===== config.mk =====
export PLATFORM = asap7
export DESIGN_NAME = fft_frame_buffer_flat
export DESIGN_NICKNAME = d
export VERILOG_FILES = /design/src/rtl/fft_pkg.sv /design/src/rtl/fft_frame_buffer_if.sv /design/src/rtl/fft_window_mul.sv /design/src/rtl/fft_frame_buffer.sv /design/src/flat_wrapper.sv
export SDC_FILE = /design/constraint.sdc
export NUM_CORES = 1
export LEC_CHECK = 0
export BUFFER_PORTS_ARGS = -buffer_cell BUFx2_ASAP7_75t_R
export CAP_MARGIN = 0
export CORE_ASPECT_RATIO = 1.1
export CORE_MARGIN = 1
export CORE_UTILIZATION = 55
export CORNER = BC
export DETAILED_ROUTE_END_ITERATION = 10
export PLACE_DENSITY = 0.88
export SYNTH_ARGS = -nofsm -noshare
export SYNTH_HDL_FRONTEND = slang
export SYNTH_SLANG_ARGS = --single-unit

===== constraint.sdc =====
# times in ps, capacitances in fF
create_clock -name clk_i -period 260 [get_ports clk_i]
set_input_delay 39 -clock clk_i [delete_from_list [all_inputs] [get_ports clk_i]]
set_output_delay 39 -clock clk_i [all_outputs]
set_load 2 [all_outputs]

===== src/rtl/fft_pkg.sv =====
// Shared definitions for the 8-point FFT datapath: sample format, the Hann
// window table and the Q1.15 round-and-saturate helper.
package fft_pkg;

   localparam int SAMPLE_W = 16;
   localparam int N_FFT    = 8;

   // Periodic 8-point Hann window in Q1.15; 1.0 is clipped to 0x7FFF.
   localparam logic signed [SAMPLE_W-1:0] HANN_WIN [N_FFT] = '{
      16'sh0000, 16'sh12BE, 16'sh4000, 16'sh6D42,
      16'sh7FFF, 16'sh6D42, 16'sh4000, 16'sh12BE
   };

   function automatic logic signed [SAMPLE_W-1:0] q15RoundSat(input logic signed [31:0] prod);
      logic signed [32:0] rounded;
      logic signed [17:0] shifted;
      rounded = 33'(prod) + 33'sd16384;
      shifted = 18'(rounded >>> 15);
      if (shifted > 18'sd32767) begin
         return 16'sh7FFF;
      end else if (shifted < -18'sd32768) begin
         return 16'sh8000;
      end
      return shifted[SAMPLE_W-1:0];
   endfunction

endpackage


===== src/rtl/fft_frame_buffer_if.sv =====
// Sample-stream and frame-delivery signals of the FFT frame buffer.
// The slave modport is the buffer itself, the master modport is its environment.
interface fft_frame_buffer_if
   import fft_pkg::*;
#(
   parameter int N_POINTS   = N_FFT,
   parameter int DATA_WIDTH = SAMPLE_W
);

   logic                         s_valid_i;
   logic                         s_ready_o;
   logic signed [DATA_WIDTH-1:0] s_data_i;
   logic                         flush_i;
   logic                         frame_valid_o;
   logic                         frame_ready_i;
   logic signed [DATA_WIDTH-1:0] frame_o [N_POINTS];
   logic [$clog2(N_POINTS):0]    fill_level_o;

   modport slave (
      input  s_valid_i, s_data_i, flush_i, frame_ready_i,
      output s_ready_o, frame_valid_o, frame_o, fill_level_o
   );

   modport master (
      output s_valid_i, s_data_i, flush_i, frame_ready_i,
      input  s_ready_o, frame_valid_o, frame_o, fill_level_o
   );

endinterface


===== src/rtl/fft_window_mul.sv =====
// Applies one Q1.15 window coefficient to one Q1.15 sample with
// round-half-up and saturation; purely combinational.
module fft_window_mul
   import fft_pkg::*;
(
   input  logic signed [SAMPLE_W-1:0] sample_i,
   input  logic signed [SAMPLE_W-1:0] coef_i,
   output logic signed [SAMPLE_W-1:0] sample_o
);

   logic signed [31:0] product;

   assign product  = 32'(sample_i) * 32'(coef_i);
   assign sample_o = q15RoundSat(product);

endmodule


===== src/rtl/fft_frame_buffer.sv =====
// Ping-pong frame buffer packing a serial sample stream into parallel frames.
// Define FFT_WINDOW_EN to apply the Hann window to each sample before storage.
module fft_frame_buffer
   import fft_pkg::*;
#(
   parameter int N_POINTS   = N_FFT,
   parameter int DATA_WIDTH = SAMPLE_W
)
(
   input logic               clk_i,
   input logic               rst_ni,
   fft_frame_buffer_if.slave bus
);

   localparam int IDX_W  = $clog2(N_POINTS);
   localparam int FILL_W = IDX_W + 1;

   if (N_POINTS < 2 || (N_POINTS & (N_POINTS - 1)) != 0) begin : g_bad_points
      $error("fft_frame_buffer: N_POINTS must be a power of 2 and at least 2");
   end

   logic signed [DATA_WIDTH-1:0] bank_q [2][N_POINTS];
   logic [1:0]                   full_q, full_d;
   logic                         wr_bank_q, wr_bank_d;
   logic                         rd_bank_q, rd_bank_d;
   logic [IDX_W-1:0]             wr_idx_q, wr_idx_d;

   logic                         s_ready;
   logic                         accept;
   logic                         release_frame;
   logic                         last_sample;
   logic signed [DATA_WIDTH-1:0] wr_data;

`ifdef FFT_WINDOW_EN
   if (N_POINTS != N_FFT || DATA_WIDTH != SAMPLE_W) begin : g_bad_window_cfg
      $error("fft_frame_buffer: the Hann window requires N_POINTS == 8 and 16-bit samples");
   end

   logic signed [SAMPLE_W-1:0] win_coef;
   assign win_coef = HANN_WIN[wr_idx_q];

   fft_window_mul u_window_mul (
      .sample_i (bus.s_data_i),
      .coef_i   (win_coef),
      .sample_o (wr_data)
   );
`else
   assign wr_data = bus.s_data_i;
`endif

   assign s_ready       = !full_q[wr_bank_q] && !bus.flush_i;
   assign accept        = bus.s_valid_i && s_ready;
   assign release_frame = full_q[rd_bank_q] && bus.frame_ready_i;
   assign last_sample   = (wr_idx_q == IDX_W'(N_POINTS - 1));

   // Write completion and read release always touch different banks, so both apply together.
   always_comb begin
      full_d    = full_q;
      wr_bank_d = wr_bank_q;
      rd_bank_d = rd_bank_q;
      wr_idx_d  = wr_idx_q;
      if (release_frame) begin
         full_d[rd_bank_q] = 1'b0;
         rd_bank_d         = ~rd_bank_q;
      end
      if (bus.flush_i) begin
         wr_idx_d = '0;
      end else if (accept) begin
         if (last_sample) begin
            full_d[wr_bank_q] = 1'b1;
            wr_bank_d         = ~wr_bank_q;
            wr_idx_d          = '0;
         end else begin
            wr_idx_d = wr_idx_q + IDX_W'(1);
         end
      end
   end

   always_ff @(posedge clk_i or negedge rst_ni) begin
      if (!rst_ni) begin
         full_q    <= '0;
         wr_bank_q <= 1'b0;
         rd_bank_q <= 1'b0;
         wr_idx_q  <= '0;
      end else begin
         full_q    <= full_d;
         wr_bank_q <= wr_bank_d;
         rd_bank_q <= rd_bank_d;
         wr_idx_q  <= wr_idx_d;
      end
   end

   always_ff @(posedge clk_i or negedge rst_ni) begin
      if (!rst_ni) begin
         for (int b = 0; b < 2; b++) begin
            for (int i = 0; i < N_POINTS; i++) begin
               bank_q[b][i] <= '0;
            end
         end
      end else if (accept) begin
         bank_q[wr_bank_q][wr_idx_q] <= wr_data;
      end
   end

   always_comb begin
      for (int i = 0; i < N_POINTS; i++) begin
         bus.frame_o[i] = bank_q[rd_bank_q][i];
      end
   end

   assign bus.s_ready_o     = s_ready;
   assign bus.frame_valid_o = full_q[rd_bank_q];
   assign bus.fill_level_o  = FILL_W'(wr_idx_q);

endmodule


===== src/flat_wrapper.sv =====
// flat-port wrapper written by rule: the top's interface ports become plain ports
module fft_frame_buffer_flat import fft_pkg::*;
#(
   parameter int N_POINTS   = N_FFT,
   parameter int DATA_WIDTH = SAMPLE_W
)
  (clk_i, rst_ni, bus_s_valid_i, bus_s_data_i, bus_flush_i, bus_frame_ready_i, bus_s_ready_o, bus_frame_valid_o, bus_frame_o, bus_fill_level_o);
  fft_frame_buffer_if #(.N_POINTS(N_POINTS), .DATA_WIDTH(DATA_WIDTH)) bus_i ();
  input logic clk_i;
  input logic rst_ni;
  input wire logic [$bits(bus_i.s_valid_i)-1:0] bus_s_valid_i;
  input wire logic [$bits(bus_i.s_data_i)-1:0] bus_s_data_i;
  input wire logic [$bits(bus_i.flush_i)-1:0] bus_flush_i;
  input wire logic [$bits(bus_i.frame_ready_i)-1:0] bus_frame_ready_i;
  output wire logic [$bits(bus_i.s_ready_o)-1:0] bus_s_ready_o;
  output wire logic [$bits(bus_i.frame_valid_o)-1:0] bus_frame_valid_o;
  output wire logic [$bits(bus_i.frame_o)-1:0] bus_frame_o;
  output wire logic [$bits(bus_i.fill_level_o)-1:0] bus_fill_level_o;
  assign bus_i.s_valid_i = bus_s_valid_i;
  assign bus_i.s_data_i = bus_s_data_i;
  assign bus_i.flush_i = bus_flush_i;
  assign bus_i.frame_ready_i = bus_frame_ready_i;
  assign bus_s_ready_o = bus_i.s_ready_o;
  assign bus_frame_valid_o = bus_i.frame_valid_o;
  assign bus_frame_o = {>>{bus_i.frame_o}};
  assign bus_fill_level_o = bus_i.fill_level_o;
  fft_frame_buffer #(.N_POINTS(N_POINTS), .DATA_WIDTH(DATA_WIDTH)) u_core (.clk_i(clk_i), .rst_ni(rst_ni), .bus(bus_i));
endmodule

# After elaboration in Yosys (flattened, before gate mapping)

Index checks and enable logic that the tools add are counted.

Register bits after elaboration: 263
Input bits: 21
Output and inout bits: 134

$add $sub $neg: 1
Order comparisons: 9
Equality and inequality tests: 1
Muxes and demuxes: 23
Bitwise operators: 9
Reduce and logical (&&, ||, !) cells: 11

Operators by type and width:

| operator                                                                      | count |
|---|---|
| 128-bit 2-to-1 mux                                                            | 4 |
| 256-bit bitwise mux                                                           | 1 |
| 128-bit demux with 1-bit select                                               | 1 |
| 16-bit demux with 3-bit select                                                | 1 |
| 16-bit 2-to-1 mux                                                             | 1 |
| 3-bit 2-to-1 mux                                                              | 3 |
| 2-bit 2-to-1 mux                                                              | 4 |
| 1-bit logical AND                                                             | 7 |
| 1-bit 2-to-1 mux                                                              | 6 |
| 2-bit greater-or-equal comparator (second input constant)                     | 2 |
| 4-bit greater-or-equal comparator (second input constant)                     | 1 |
| 1-bit by 2-bit less-than comparator with 1-bit output (second input constant) | 2 |
| 4-bit by 1-bit less-than comparator with 1-bit output (second input constant) | 1 |
| 1-bit NOT with 2-bit output                                                   | 2 |
| 3-bit NOT with 4-bit output                                                   | 1 |
| 3-bit by 1-bit adder with 3-bit output (second input constant)                | 1 |
| 3-bit equality test (second input constant)                                   | 1 |
| 1-bit NOT                                                                     | 3 |
| 3-bit AND reduction                                                           | 1 |
| 2-bit bitwise AND                                                             | 1 |
| 1-bit demux with 1-bit select                                                 | 2 |
| 1-bit greater-or-equal comparator (second input constant)                     | 2 |
| 1-bit logical NOT                                                             | 2 |
| 2-bit by 1-bit less-than comparator with 1-bit output (second input constant) | 1 |
| other kinds (3)                                                               | 3 |

# Depth between registers and ports, before layout

Gate-level depths: netlist of run 1.

Depth in word-level cells: 11
Mapped depth: 8
Mapped depth without buffers: 4

# Least setup slack after synthesis of run 1

Ideal clock, no wire load.

Path kind: flip-flop to flip-flop
Start point: register u_core.wr_idx_q[0]
End point: register u_core.bank_q[12] (netlist bit)
Arrival time: 176.0 ps
Setup slack: 69.4 ps
Cell stages (with the launch flop): 8
Period minus slack after synthesis: 190.6 ps
Path through: DFFASRHQNx1 > BUFx4f > OR3x1 > OR5x1 > BUFx6f > BUFx6f > NAND2x1 > OA21x2

Longest elaborated chain between the ends: 8
Elaborated cells on any way between the ends: 9

RTL lines:

| element                                                                                                                          | line                    | text |
|---|---|---|
| start: declaration                                                                                                               | fft_frame_buffer.sv:26  | `logic [IDX_W-1:0] wr_idx_q, wr_idx_d;` |
| start signal: assignment                                                                                                         | fft_frame_buffer.sv:89  | `wr_idx_q <= wr_idx_d;` |
| 3-bit NOT with 4-bit output (implied by the code) (*)                                                                            | fft_frame_buffer.sv:101 | `bank_q[wr_bank_q][wr_idx_q] <= wr_data;` |
| 4-bit greater-or-equal comparator (implied by the code) or 4-bit by 1-bit less-than comparator with 1-bit output (tied branches) | fft_frame_buffer.sv:101 |  |
| 1-bit logical AND (implied by the code)                                                                                          | fft_frame_buffer.sv:101 |  |
| 16-bit 2-to-1 mux (implied by the code)                                                                                          | fft_frame_buffer.sv:101 |  |
| 16-bit demux with 3-bit select (*)                                                                                               | fft_frame_buffer.sv:101 |  |
| 128-bit 2-to-1 mux (implied by the code) (*)                                                                                     | fft_frame_buffer.sv:101 |  |
| 128-bit demux with 1-bit select (*)                                                                                              | fft_frame_buffer.sv:101 |  |
| 256-bit bitwise mux (*)                                                                                                          | fft_frame_buffer.sv:101 |  |
| end signal: indexed assignment                                                                                                   | fft_frame_buffer.sv:101 |  |
| end: declaration                                                                                                                 | fft_frame_buffer.sv:22  | `logic signed [DATA_WIDTH-1:0] bank_q [2][N_POINTS];` |

Every way passes the cells marked *; elsewhere a longest branch is shown, timed or not.
A chain may end at the register's enable or synchronous reset.

# Worst setup path after layout of run 1

Start point: register u_core.rd_bank_q
End point: output port bus_frame_o[87]

Longest elaborated chain between the ends: 4

RTL lines:

| element                                           | line                    | text |
|---|---|---|
| start: declaration                                | fft_frame_buffer.sv:25  | `logic rd_bank_q, rd_bank_d;` |
| start signal: assignment                          | fft_frame_buffer.sv:88  | `rd_bank_q <= rd_bank_d;` |
| 1-bit NOT with 2-bit output (implied by the code) | fft_frame_buffer.sv:107 | `bus.frame_o[i] = bank_q[rd_bank_q][i];` |
| 128-bit 2-to-1 mux (3 in a row)                   | -                       |  |
| end: declaration                                  | flat_wrapper.sv:17      | `output wire logic [$bits(bus_i.frame_o)-1:0] bus_frame_o;` |

Every way passes these cells. The select of a mux whose other input is x is not followed.

==> metrics.csv, run 1 <==
stage;metric;value;unit
placement;portBuffers;153;
power;power_leakage;130;nW
placement;dp_hpwl;2.79;mm
critical_path;reg2reg_slack;20;ps
critical_path;r2r_cells;4;
floorplan;die_h;21.7;µm
critical_path;crit_end;bus_frame_o[87];
critical_path;cp_max_fo;15;
layout;final.fill_count;1556;
yosys;synth_area_per_cell;0.151;µm²
global_routing;grt_max_degree;59;
drt;wl_m4;797;µm
placement;dp_slack;31.4;ps
sta;maxSlewViolCount;0;
power;combinationalPowerShare;39.6;%
layout;diodes;0;
clock_tree;clock_path_buffers;3;
floorplan;die_area;433;µm²
clock_tree;clk_pin_slew;14;ps
power;p_per_area;21700;nW/µm²
global_routing;grt_pass1_vias;12400;
layout;fin_nets;1714;
sta;tns;-619;ps
critical_path;critPathLaunchType;register;
sta;final-setup-viol-count;105;
power;seqPwrFrac;33.0;%
drt;drt_pass1_iterations;4;
sta;setup_slack;-11.2;ps
drt;drtAntennaViolNets;0;
drt;wl_per_cell;2.50;µm
floorplan;ios;155;
critical_path;r2r-start;u_core.wr_idx_q[2];
power;vdd_drop_max;6.65;mV
drt;viasPerCell;7.53;
critical_path;rr_endpoint;u_core.bank_q[174];
floorplan;std_cell_rows;72;
yosys;yosys.cell_types.count;28;
flow_run;max_cap_viol_count;0;
layout;final_cell_mix;263 x DFFASRHQNx1, 263 x TIEHIx1, 182 x OA21x2;
sta;hold_viol_final;3;
yosys;synth-seq-cells;263;
power;power.total;5.07;mW
layout;drive_above_1_share;34.2;%
sta;rsz0062_at_grt;true;
floorplan;start_util;56.0;%
drt;m2Wirelength;1.37;mm
yosys;syn_area;194;µm²
yosys;yosys_warnings;1;
yosys;synth_cells;1290;
clock_tree;cts_tree;built;
drt;drt_iter0_drc;412;
critical_path;critical_path.startpoint;u_core.rd_bank_q;
sta;tightest_slew;137;ps
clock_tree;cts-buffers-inserted;29;
power;p_int;3.38;mW
clock_tree;h-tree-depth;1;
critical_path;cp_data_required_time;221;ps
outcome;outcome;complete, but fails checks;
outcome;violations;hold timing, setup timing;
clock_tree;clk_latency;76;ps
power;switching_share;33.3;%
yosys;seq_area_frac_synth;51.3;%
critical_path;crit_path_end_kind;primary output;
global_routing;globalRouteOverflowTotal;0;
drt;wl_m3;2.35;mm
clock_tree;cts.sinks;263;
drt;routed_wl;4.64;mm
floorplan;core_area;347;µm²
sta;finalCriticalPeriod;271;ps
placement;place_congestion;0.558;
sta;max-slew-margin-rel;57.1;%
sta;fmax;3690;MHz
power;p_clk_share;27.5;%
placement;place_inst;1769;
layout;fin_cells;1858;
critical_path;path_class;reg -> out;
global_routing;grt_pass1_wl;6.98;mm
sta;hold_ws;-0.953;ps
sta;clock_skew;4.87;ps
worst_hold_path;holdCritPathClass;in -> async;
clock_tree;root_buffer;BUFx4;
sta;fin_crit_sh;104;%
layout;area_growth;19.8;%
floorplan;die_w;19.9;µm
global_routing;track_usage;12.7;%
power;p_sw;1.69;mW
drt;dr_total_vias;14000;
critical_path;arrival;232;ps
drt;drc_errors;0;
==> worst max-delay path, stage by stage, from the launching register on <==
cell and delay [ps]:
DFFASRHQNx1 46, BUFx3 20, BUFx3 20, INVx6 11, BUFx12f 17, AOI21x1 15
BUFx3 16
==> cells by family (layout without fill, tap and decap cells) <==
kind of cell / count (synthesis) / after routing / synth area share (%)
AO/OA/AOI/OAI: 491 / 491 / 26.1
XOR/XNOR: 1 / 1 / 0.0825
buffers and inverters: 204 / 366 / 7.20
flip-flops: 263 / 263 / 51.3
other: 2 / 264 / 0.0450
AND/OR/NAND/NOR: 329 / 329 / 15.3
==> synthesized netlist by cell type <==
| cell type | instances | area share (%) |
|---|---|---|
| BUFx4f | 7 | 0.42 |
| OR5x1 | 3 | 0.18 |
| BUFx6f | 9 | 0.67 |
| TIEHIx1 | 1 | 0.022 |
| INVx1 | 85 | 1.9 |
| BUFx12f | 2 | 0.27 |
| OR3x1 | 83 | 3.7 |
| OR4x1 | 3 | 0.16 |
| AND2x2 | 90 | 4.0 |
| AO21x1 | 132 | 5.9 |
| XNOR2x2 | 1 | 0.082 |
| DFFASRHQNx1 | 263 | 51 |
| NAND2x1 | 104 | 4.7 |
| BUFx3 | 18 | 0.81 |
| AND3x1 | 2 | 0.090 |
| INVx4 | 1 | 0.045 |
| AND2x4 | 1 | 0.075 |
| BUFx4 | 1 | 0.052 |
| AOI21x1 | 176 | 11 |
| NOR2x1 | 35 | 1.6 |
| INVx2 | 3 | 0.090 |
| NOR2x2 | 3 | 0.22 |
| AND5x2 | 3 | 0.45 |
| AND4x1 | 2 | 0.10 |
| OAI21x1 | 1 | 0.060 |
| TIELOx1 | 1 | 0.022 |
| OA21x2 | 182 | 9.6 |
| BUFx2 | 78 | 2.9 |
==> sequential cells by signal (all words and copies together), names as in the netlist <==
| signal | count |
|---|---|
| u_core.bank_q | 256 |
| u_core.wr_idx_q | 3 |
| u_core.full_q | 2 |
| u_core.rd_bank_q | 1 |
| u_core.wr_bank_q | 1 |
==> power by group through the flow <==
| stage | Sequential [mW] | Combinational [mW] | Clock, mW |
|---|---|---|---|
| after floorplan | 1.67 | 1.20 | 0 |
| after global placement | 1.69 | 1.59 | 0 |
| after detailed placement | 1.69 | 1.60 | 0 |
| after CTS | 1.67 | 1.93 | 1.39 |
| after global routing | 1.68 | 2.08 | 1.43 |
| final | 1.67 | 2.01 | 1.39 |
==> per-stage QoR <==
step,cell area (µm²),util (%),hold slack [ps]
floorplan,206,-,22.1
global placement,216,62.0,45.7
detailed placement,216,62.0,45.4
CTS,231,66.6,0.457
global route,233,67.1,0.131
finish,233,67.1,-0.953
==> metal layers <==
layer / global-route usage (%) / part of all wire (%) / vias up
M1: - / - / 4829
M2: 30.4 / 30 / 7695
M3: 25.8 / 51 / 1318
M4: 3.82 / 17 / 140
M5: 2.37 / 2.6 / 0
M6: 0 / 0 / 0
M7: 0 / 0 / -
==> worst min path at each step <==
stage / from / end / slack [ps] / cells past startpoint
after floorplan: rst_ni / u_core.bank_q[0] / 22 / 0
after global placement: rst_ni / u_core.bank_q[86] / 46 / 1
after detailed placement: rst_ni / u_core.bank_q[86] / 45 / 1
after CTS: bus_s_data_i[9] / u_core.bank_q[233] / 0.5 / 2
after global routing: rst_ni / u_core.bank_q[153] / 0.1 / 3
final: rst_ni / u_core.bank_q[153] / -1 / 3
==> layout make-up <==
class	instances	area, µm²	share of cell area [%]
clock buffer	51	8.54	3.67
sequential	263	99.7	42.8
timing repair inverter	1	0.102	0.0438
timing repair buffer	224	22.5	9.65
tie	264	11.5	4.95
tap	144	4.20	1.80
clock inverter	1	0.0729	0.0313
inverter	89	4.05	1.74
multi-input combinational	821	82.3	35.3
==> what timing repair did <==
action	4_1_cts	5_1_grt
setup endpoints to repair	129	127
pin swaps	35	11
hold endpoints to repair	45	9
cloned	12	6
hold buffers	10	3
gates resized for setup	96	22
setup buffers	6	0
Power figures use the tool's default switching activity.
==> inputs of run 2 (changes only) <==
--- a/config.mk
+++ b/config.mk
@@ -8,10 +8,12 @@
 export BUFFER_PORTS_ARGS = -buffer_cell BUFx2_ASAP7_75t_R
 export CAP_MARGIN = 0
+export CELL_PAD_IN_SITES_DETAIL_PLACEMENT = 1
+export CELL_PAD_IN_SITES_GLOBAL_PLACEMENT = 1
 export CORE_ASPECT_RATIO = 1.1
 export CORE_MARGIN = 1
-export CORE_UTILIZATION = 55
+export CORE_UTILIZATION = 49
 export CORNER = BC
 export DETAILED_ROUTE_END_ITERATION = 10
-export PLACE_DENSITY = 0.88
+export PLACE_DENSITY = 0.93
 export SYNTH_ARGS = -nofsm -noshare
 export SYNTH_HDL_FRONTEND = slang
--- a/constraint.sdc
+++ b/constraint.sdc
@@ -3,3 +3,3 @@
 set_input_delay 39 -clock clk_i [delete_from_list [all_inputs] [get_ports clk_i]]
 set_output_delay 39 -clock clk_i [all_outputs]
-set_load 2 [all_outputs]
+set_load 5 [all_outputs]
==> run 2 against run 1 <==
Against the previous run:
- the flow finishes with violations (setup timing)
- worst hold slack better by 4.4 ps
- fmax down 2.1%
- global-route usage up 0.45 points
- critical path depth up 1
- routed wire length up 18%
- register-to-register slack worse by 6 ps
- flip-flop and latch count unchanged
- cell count up 1.7%
- first-iteration DRC count down 3.2%
- via count up 3.3%
- count of clock-buffer cells in the layout up 3
- clock skew up 0.74 ps
- critical path type unchanged
==> metrics.csv, run 2 (same netlist as run 1, synthesis figures left out) <==
stage;metric;value;unit
critical_path;critPathTopFamily;buffers and inverters;
critical_path;critPathLaunchType;register;
floorplan;die_h;22.9;µm
power;power_leakage;137;nW
sta;maxSlewViolCount;0;
critical_path;cp_data_required_time;221;ps
critical_path;arrival;238;ps
critical_path;cp_max_fo;5;
critical_path;critPathBufInv;5;
critical_path;r2r-start;u_core.wr_idx_q[2];
power;p_per_area;23400;nW/µm²
sta;clock_skew;5.61;ps
critical_path;critical_path.startpoint;u_core.rd_bank_q;
outcome;violations;setup timing;
sta;tightest_slew;217;ps
sta;rsz0062_at_grt;true;
critical_path;reg2reg_slack;15;ps
layout;drive_above_1_share;34.9;%
drt;drtAntennaViolNets;0;
drt;routed_wl;5.46;mm
layout;top_register;u_core.bank_q;
floorplan;start_util;49.4;%
critical_path;r2r_cells;5;
critical_path;path_class;reg -> out;
floorplan;die_w;21.0;µm
layout;fin_nets;1734;
layout;fin_cells;1889;
global_routing;use_m2;31.1;%
placement;place_congestion;0.556;
layout;diodes;0;
critical_path;rr_endpoint;u_core.bank_q[1];
drt;viasPerCell;7.65;
sta;hold_ws;3.44;ps
drt;drt_iter0_drc;399;
flow_run;max_cap_viol_count;0;
critical_path;critical_path_depth;7;
critical_path;crit_path_end_kind;primary output;
layout;area_growth;22.8;%
layout;final_cell_mix;263 x DFFASRHQNx1, 263 x TIEHIx1, 182 x OA21x2;
power;p_clk_share;23.3;%
worst_hold_path;holdCritPathClass;in -> reg;
power;switching_share;36.5;%
clock_tree;cts.sinks;263;
outcome;outcome;complete, but fails checks;
global_routing;gr-usage-m3;27.8;%
clock_tree;clk_pin_slew;13;ps
layout;largestRegisters;u_core.bank_q (256), u_core.wr_idx_q (3), u_core.full_q (2);
sta;fin_crit_sh;107;%
sta;final-setup-viol-count;121;
placement;dp_hpwl;3.12;mm
sta;fmax;3610;MHz
clock_tree;cts_tree;built;
floorplan;ios;155;
critical_path;crit_end;bus_frame_o[43];
sta;setup_slack;-17.0;ps
clock_tree;clock_path_buffers;3;
floorplan;core_area;394;µm²
power;seqPwrFrac;29.8;%
global_routing;grt_max_degree;58;
power;power.total;5.60;mW
critical_path;cpPeakStageDelay;52;ps
drt;drt_pass1_iterations;4;
critical_path;path_cells;BUFx6f > BUFx6f > BUFx16f > BUFx6f > NAND2x2 > OA21x2 > BUFx6f;
clock_tree;root_buffer;BUFx4;
sta;finalCriticalPeriod;277;ps
sta;max-slew-margin-rel;32.2;%
power;vdd_drop_max;7.07;mV
global_routing;grtUsagem4;2.96;%
layout;largest_reg_flops;256;
placement;place_inst;1781;
critical_path;cp_slowest_cell;DFFASRHQNx1;
power;p_int;3.56;mW
critical_path;path_common_cell;BUFx6f;
placement;portBuffers;153;
drt;wl_per_cell;2.89;µm
drt;drc_errors;0;
global_routing;grt_pass1_vias;13300;
global_routing;globalRouteOverflowTotal;0;
clock_tree;cts-buffers-inserted;30;
sta;hold_viol_final;0;
global_routing;grt_pass1_wl;7.91;mm
clock_tree;clk_latency;77;ps
clock_tree;h-tree-depth;1;
power;combinationalPowerShare;46.8;%
power;p_sw;2.04;mW
floorplan;die_area;481;µm²
layout;final.fill_count;2653;
global_routing;track_usage;13.1;%
global_routing;top_usage_layer;M2;
floorplan;std_cell_rows;77;
drt;dr_total_vias;14400;
==> run 2: cell type report <==
class / count / area [µm²] / share of cell area [%]
Tap cell: 154 / 4.49 / 1.88
Clock buffer: 54 / 7.96 / 3.33
Sequential cell: 263 / 99.7 / 41.7
Inverter: 89 / 4.08 / 1.71
Tie cell: 264 / 11.5 / 4.83
Timing Repair Buffer: 243 / 28.3 / 11.9
Timing Repair inverter: 1 / 0.0875 / 0.0366
Multi-Input combinational cell: 821 / 82.7 / 34.6
==> run 2: power groups by stage <==
stage          Sequential [mW]  Combinational, mW  Clock, mW
2_1_floorplan             1.67               1.47          0
3_5_place_dp              1.69               1.90          0
5_1_grt                   1.68               2.70       1.36
3_3_place_gp              1.68               1.89          0
4_1_cts                   1.67               2.47       1.30
6_report                  1.67               2.62       1.31
==> run 2: worst min path at each step <==
stage                       startpoint                  to  slack [ps]  cells after the start
global placement    u_core.bank_q[141]  u_core.bank_q[141]          47                      2
finish                 bus_s_data_i[3]  u_core.bank_q[227]           3                      2
floorplan                       rst_ni    u_core.bank_q[0]          22                      0
detailed placement  u_core.bank_q[128]  u_core.bank_q[128]          47                      2
CTS                    bus_s_data_i[0]  u_core.bank_q[224]        0.08                      2
global route           bus_s_data_i[8]  u_core.bank_q[232]         0.2                      2
==> run 2: per-stage QoR <==
stage / TNS, ps / setup WS (ps) / area (µm²) / utilization (%)
global placement: 0 / 35.0 / 216 / 54.8
CTS: -959 / -12.7 / 235 / 59.7
floorplan: 0 / 69.4 / 206 / -
finish: -1301 / -17.0 / 239 / 60.6
global route: -2541 / -27.2 / 239 / 60.6
detailed placement: 0 / 33.1 / 216 / 54.8
==> run 2: timing repair <==
item                       4_1_cts  5_1_grt
resized for setup              257       31
pin swaps                       22        1
gates cloned                    16        4
hold buffers                     9        3
setup buffers                    6       19
hold endpoints to repair        69        4
setup endpoints to repair      129      130
==> run 2: routing by layer <==
layer,vias up,routed length [µm],share of wire (%)
M3,1204,2860,52
M5,0,134,2.5
M7,-,0,0
M1,4870,-,-
M2,8236,1700,31
M6,0,0,0
M4,138,763,14
==> inputs of run 3 (changes only) <==
--- a/config.mk
+++ b/config.mk
@@ -16,4 +16,5 @@
 export DETAILED_ROUTE_END_ITERATION = 10
 export PLACE_DENSITY = 0.93
+export SETUP_SLACK_MARGIN = 40.0
 export SYNTH_ARGS = -nofsm -noshare
 export SYNTH_HDL_FRONTEND = slang
==> constraint.sdc (replaced) <==
# times in ps, capacitances in fF
create_clock -name clk_i -period 260 [get_ports clk_i]
set_input_delay 65 -clock clk_i [delete_from_list [all_inputs] [get_ports clk_i]]
set_output_delay 65 -clock clk_i [all_outputs]
set_load 5 [all_outputs]
==> run 3 against run 2 <==
Against the previous run:
- the flow still finishes with violations (setup timing)
- fmax fell by 11%
- non-clock buffer count is 4 lower
- cell count is 0.53% lower
- setup slack worse by 36 ps
- critical path type unchanged
==> metrics.csv, run 3 (same netlist as run 1, synthesis figures left out) <==
stage;metric;value;unit
outcome;outcome;complete, but fails checks;
outcome;violations;setup timing;
sta;final-setup-viol-count;130;
sta;clock_skew;5.49;ps
drt;viasPerCell;7.68;
sta;hold_viol_final;0;
worst_hold_path;holdCritPathClass;in -> async;
placement;place_congestion;0.540;
critical_path;r2r-start;u_core.wr_idx_q[0];
clock_tree;h-tree-depth;1;
clock_tree;clock_path_buffers;3;
floorplan;ios;155;
sta;setup_slack;-52.7;ps
sta;fin_crit_sh;120;%
global_routing;grt_pass1_wl;7.58;mm
clock_tree;cts.sinks;263;
power;power_leakage;141;nW
drt;drt_pass1_iterations;4;
floorplan;core_area;394;µm²
power;p_int;3.57;mW
critical_path;path_class;reg -> out;
critical_path;rr_endpoint;u_core.bank_q[3];
drt;wl_m3;2.81;mm
drt;routed_wl;5.30;mm
clock_tree;clk_pin_slew;13;ps
sta;finalCriticalPeriod;313;ps
power;p_clk_share;22.3;%
sta;fmax;3200;MHz
placement;dp_slack;14.6;ps
layout;top_register;u_core.bank_q;
layout;final_cell_mix;263 x DFFASRHQNx1, 263 x TIEHIx1, 182 x OA21x2;
critical_path;reg2reg_slack;38;ps
clock_tree;clk_latency;76;ps
layout;fin_nets;1728;
floorplan;die_w;21.0;µm
power;p_per_area;23400;nW/µm²
placement;place_inst;1795;
global_routing;globalRouteOverflowTotal;0;
placement;portBuffers;153;
global_routing;grt_pass1_vias;13100;
sta;max-slew-margin-rel;63.1;%
layout;fin_cells;1879;
global_routing;grt_max_degree;55;
sta;tns;-5197;ps
global_routing;track_usage;12.5;%
critical_path;crit_path_end_kind;primary output;
layout;largestRegisters;u_core.bank_q (256), u_core.wr_idx_q (3), u_core.full_q (2);
critical_path;cp_data_required_time;195;ps
layout;fin_util;61.0;%
drt;wl_m4;728;µm
layout;final.fill_count;2666;
drt;drt_iter0_drc;357;
floorplan;std_cell_rows;77;
power;p_sw;2.05;mW
power;vdd_drop_max;6.64;mV
critical_path;cp_max_fo;34;
drt;dr_total_vias;14400;
sta;rsz0062_at_grt;true;
sta;hold_ws;4.13;ps
clock_tree;cts-buffers-inserted;29;
layout;largest_reg_flops;256;
power;combinationalPowerShare;47.9;%
critical_path;critPathLaunchType;register;
power;switching_share;36.5;%
drt;wl_per_cell;2.82;µm
critical_path;r2r_cells;5;
flow_run;max_cap_viol_count;0;
placement;dp_hpwl;3.16;mm
floorplan;start_util;49.4;%
drt;m2Wirelength;1.66;mm
drt;drc_errors;0;
floorplan;die_area;481;µm²
layout;area_growth;23.6;%
layout;drive_above_1_share;34.7;%
layout;diodes;0;
floorplan;die_h;22.9;µm
critical_path;arrival;248;ps
clock_tree;cts_tree;built;
clock_tree;root_buffer;BUFx4;
sta;tightest_slew;118;ps
power;seqPwrFrac;29.8;%
drt;drtAntennaViolNets;0;
sta;maxSlewViolCount;0;
[run 3: critical path: stages, from the launching register on]
cell,delay [ps]
DFFASRHQNx1,44
BUFx6f,19
BUFx3,16
BUFx16f,16
AND2x4,26
AOI21x1,11
BUFx3,19
[run 3: how the worst max path moves through the flow]
stage | start | end | slack, ps | cells after the start
finish | u_core.rd_bank_q | bus_frame_o[125] | -53 | 6
global route | u_core.rd_bank_q | bus_frame_o[125] | -65 | 6
CTS | u_core.rd_bank_q | bus_frame_o[78] | -33 | 5
detailed placement | bus_s_valid_i | u_core.bank_q[71] | 15 | 6
global placement | bus_s_valid_i | u_core.bank_q[66] | 17 | 6
floorplan | u_core.rd_bank_q | bus_frame_o[100] | 49 | 5
[run 3: power groups by stage]
stage / clock network, mW / logic (mW) / registers (mW)
final: 1.26 / 2.69 / 1.68
after floorplan: 0 / 1.47 / 1.67
after global placement: 0 / 1.90 / 1.68
after detailed placement: 0 / 1.91 / 1.69
after global routing: 1.31 / 2.77 / 1.69
after CTS: 1.25 / 2.33 / 1.67
[run 3: area by class of cell]
cell class,count,area [µm²],share of cell area [%]
Sequential cell,263,99.7,41.5
Multi-Input combinational cell,821,84.0,34.9
Timing Repair Buffer,239,29.0,12.1
Tie cell,264,11.5,4.80
Clock buffer,48,7.39,3.08
Tap cell,154,4.49,1.87
Inverter,89,4.18,1.74
Clock inverter,1,0.0729,0.0303
[run 3: timing repair]
item	4_1_cts	5_1_grt
setup buffers	9	9
gates resized for setup	200	160
pin swaps	19	32
endpoints found under the hold margin	15	0
hold buffers	1	0
cloned	8	8
endpoints found under the setup margin	133	145
[run 3: through the flow]
step                total power, mW  cell area (µm²)
finish                         5.62              240
global route                   5.76              240
CTS                            5.25              233
detailed placement             3.60              217
global placement               3.58              217
floorplan                      3.14              206
[run 3: metal layers]
layer | vias up | part of all wire (%) | GRT usage (%)
M7 | - | 0 | 0
M6 | 0 | 0 | 0
M5 | 0 | 2.0 | 2.15
M4 | 134 | 14 | 3.11
M3 | 1195 | 53 | 26.5
M2 | 8239 | 31 | 29.3
M1 | 4854 | - | -
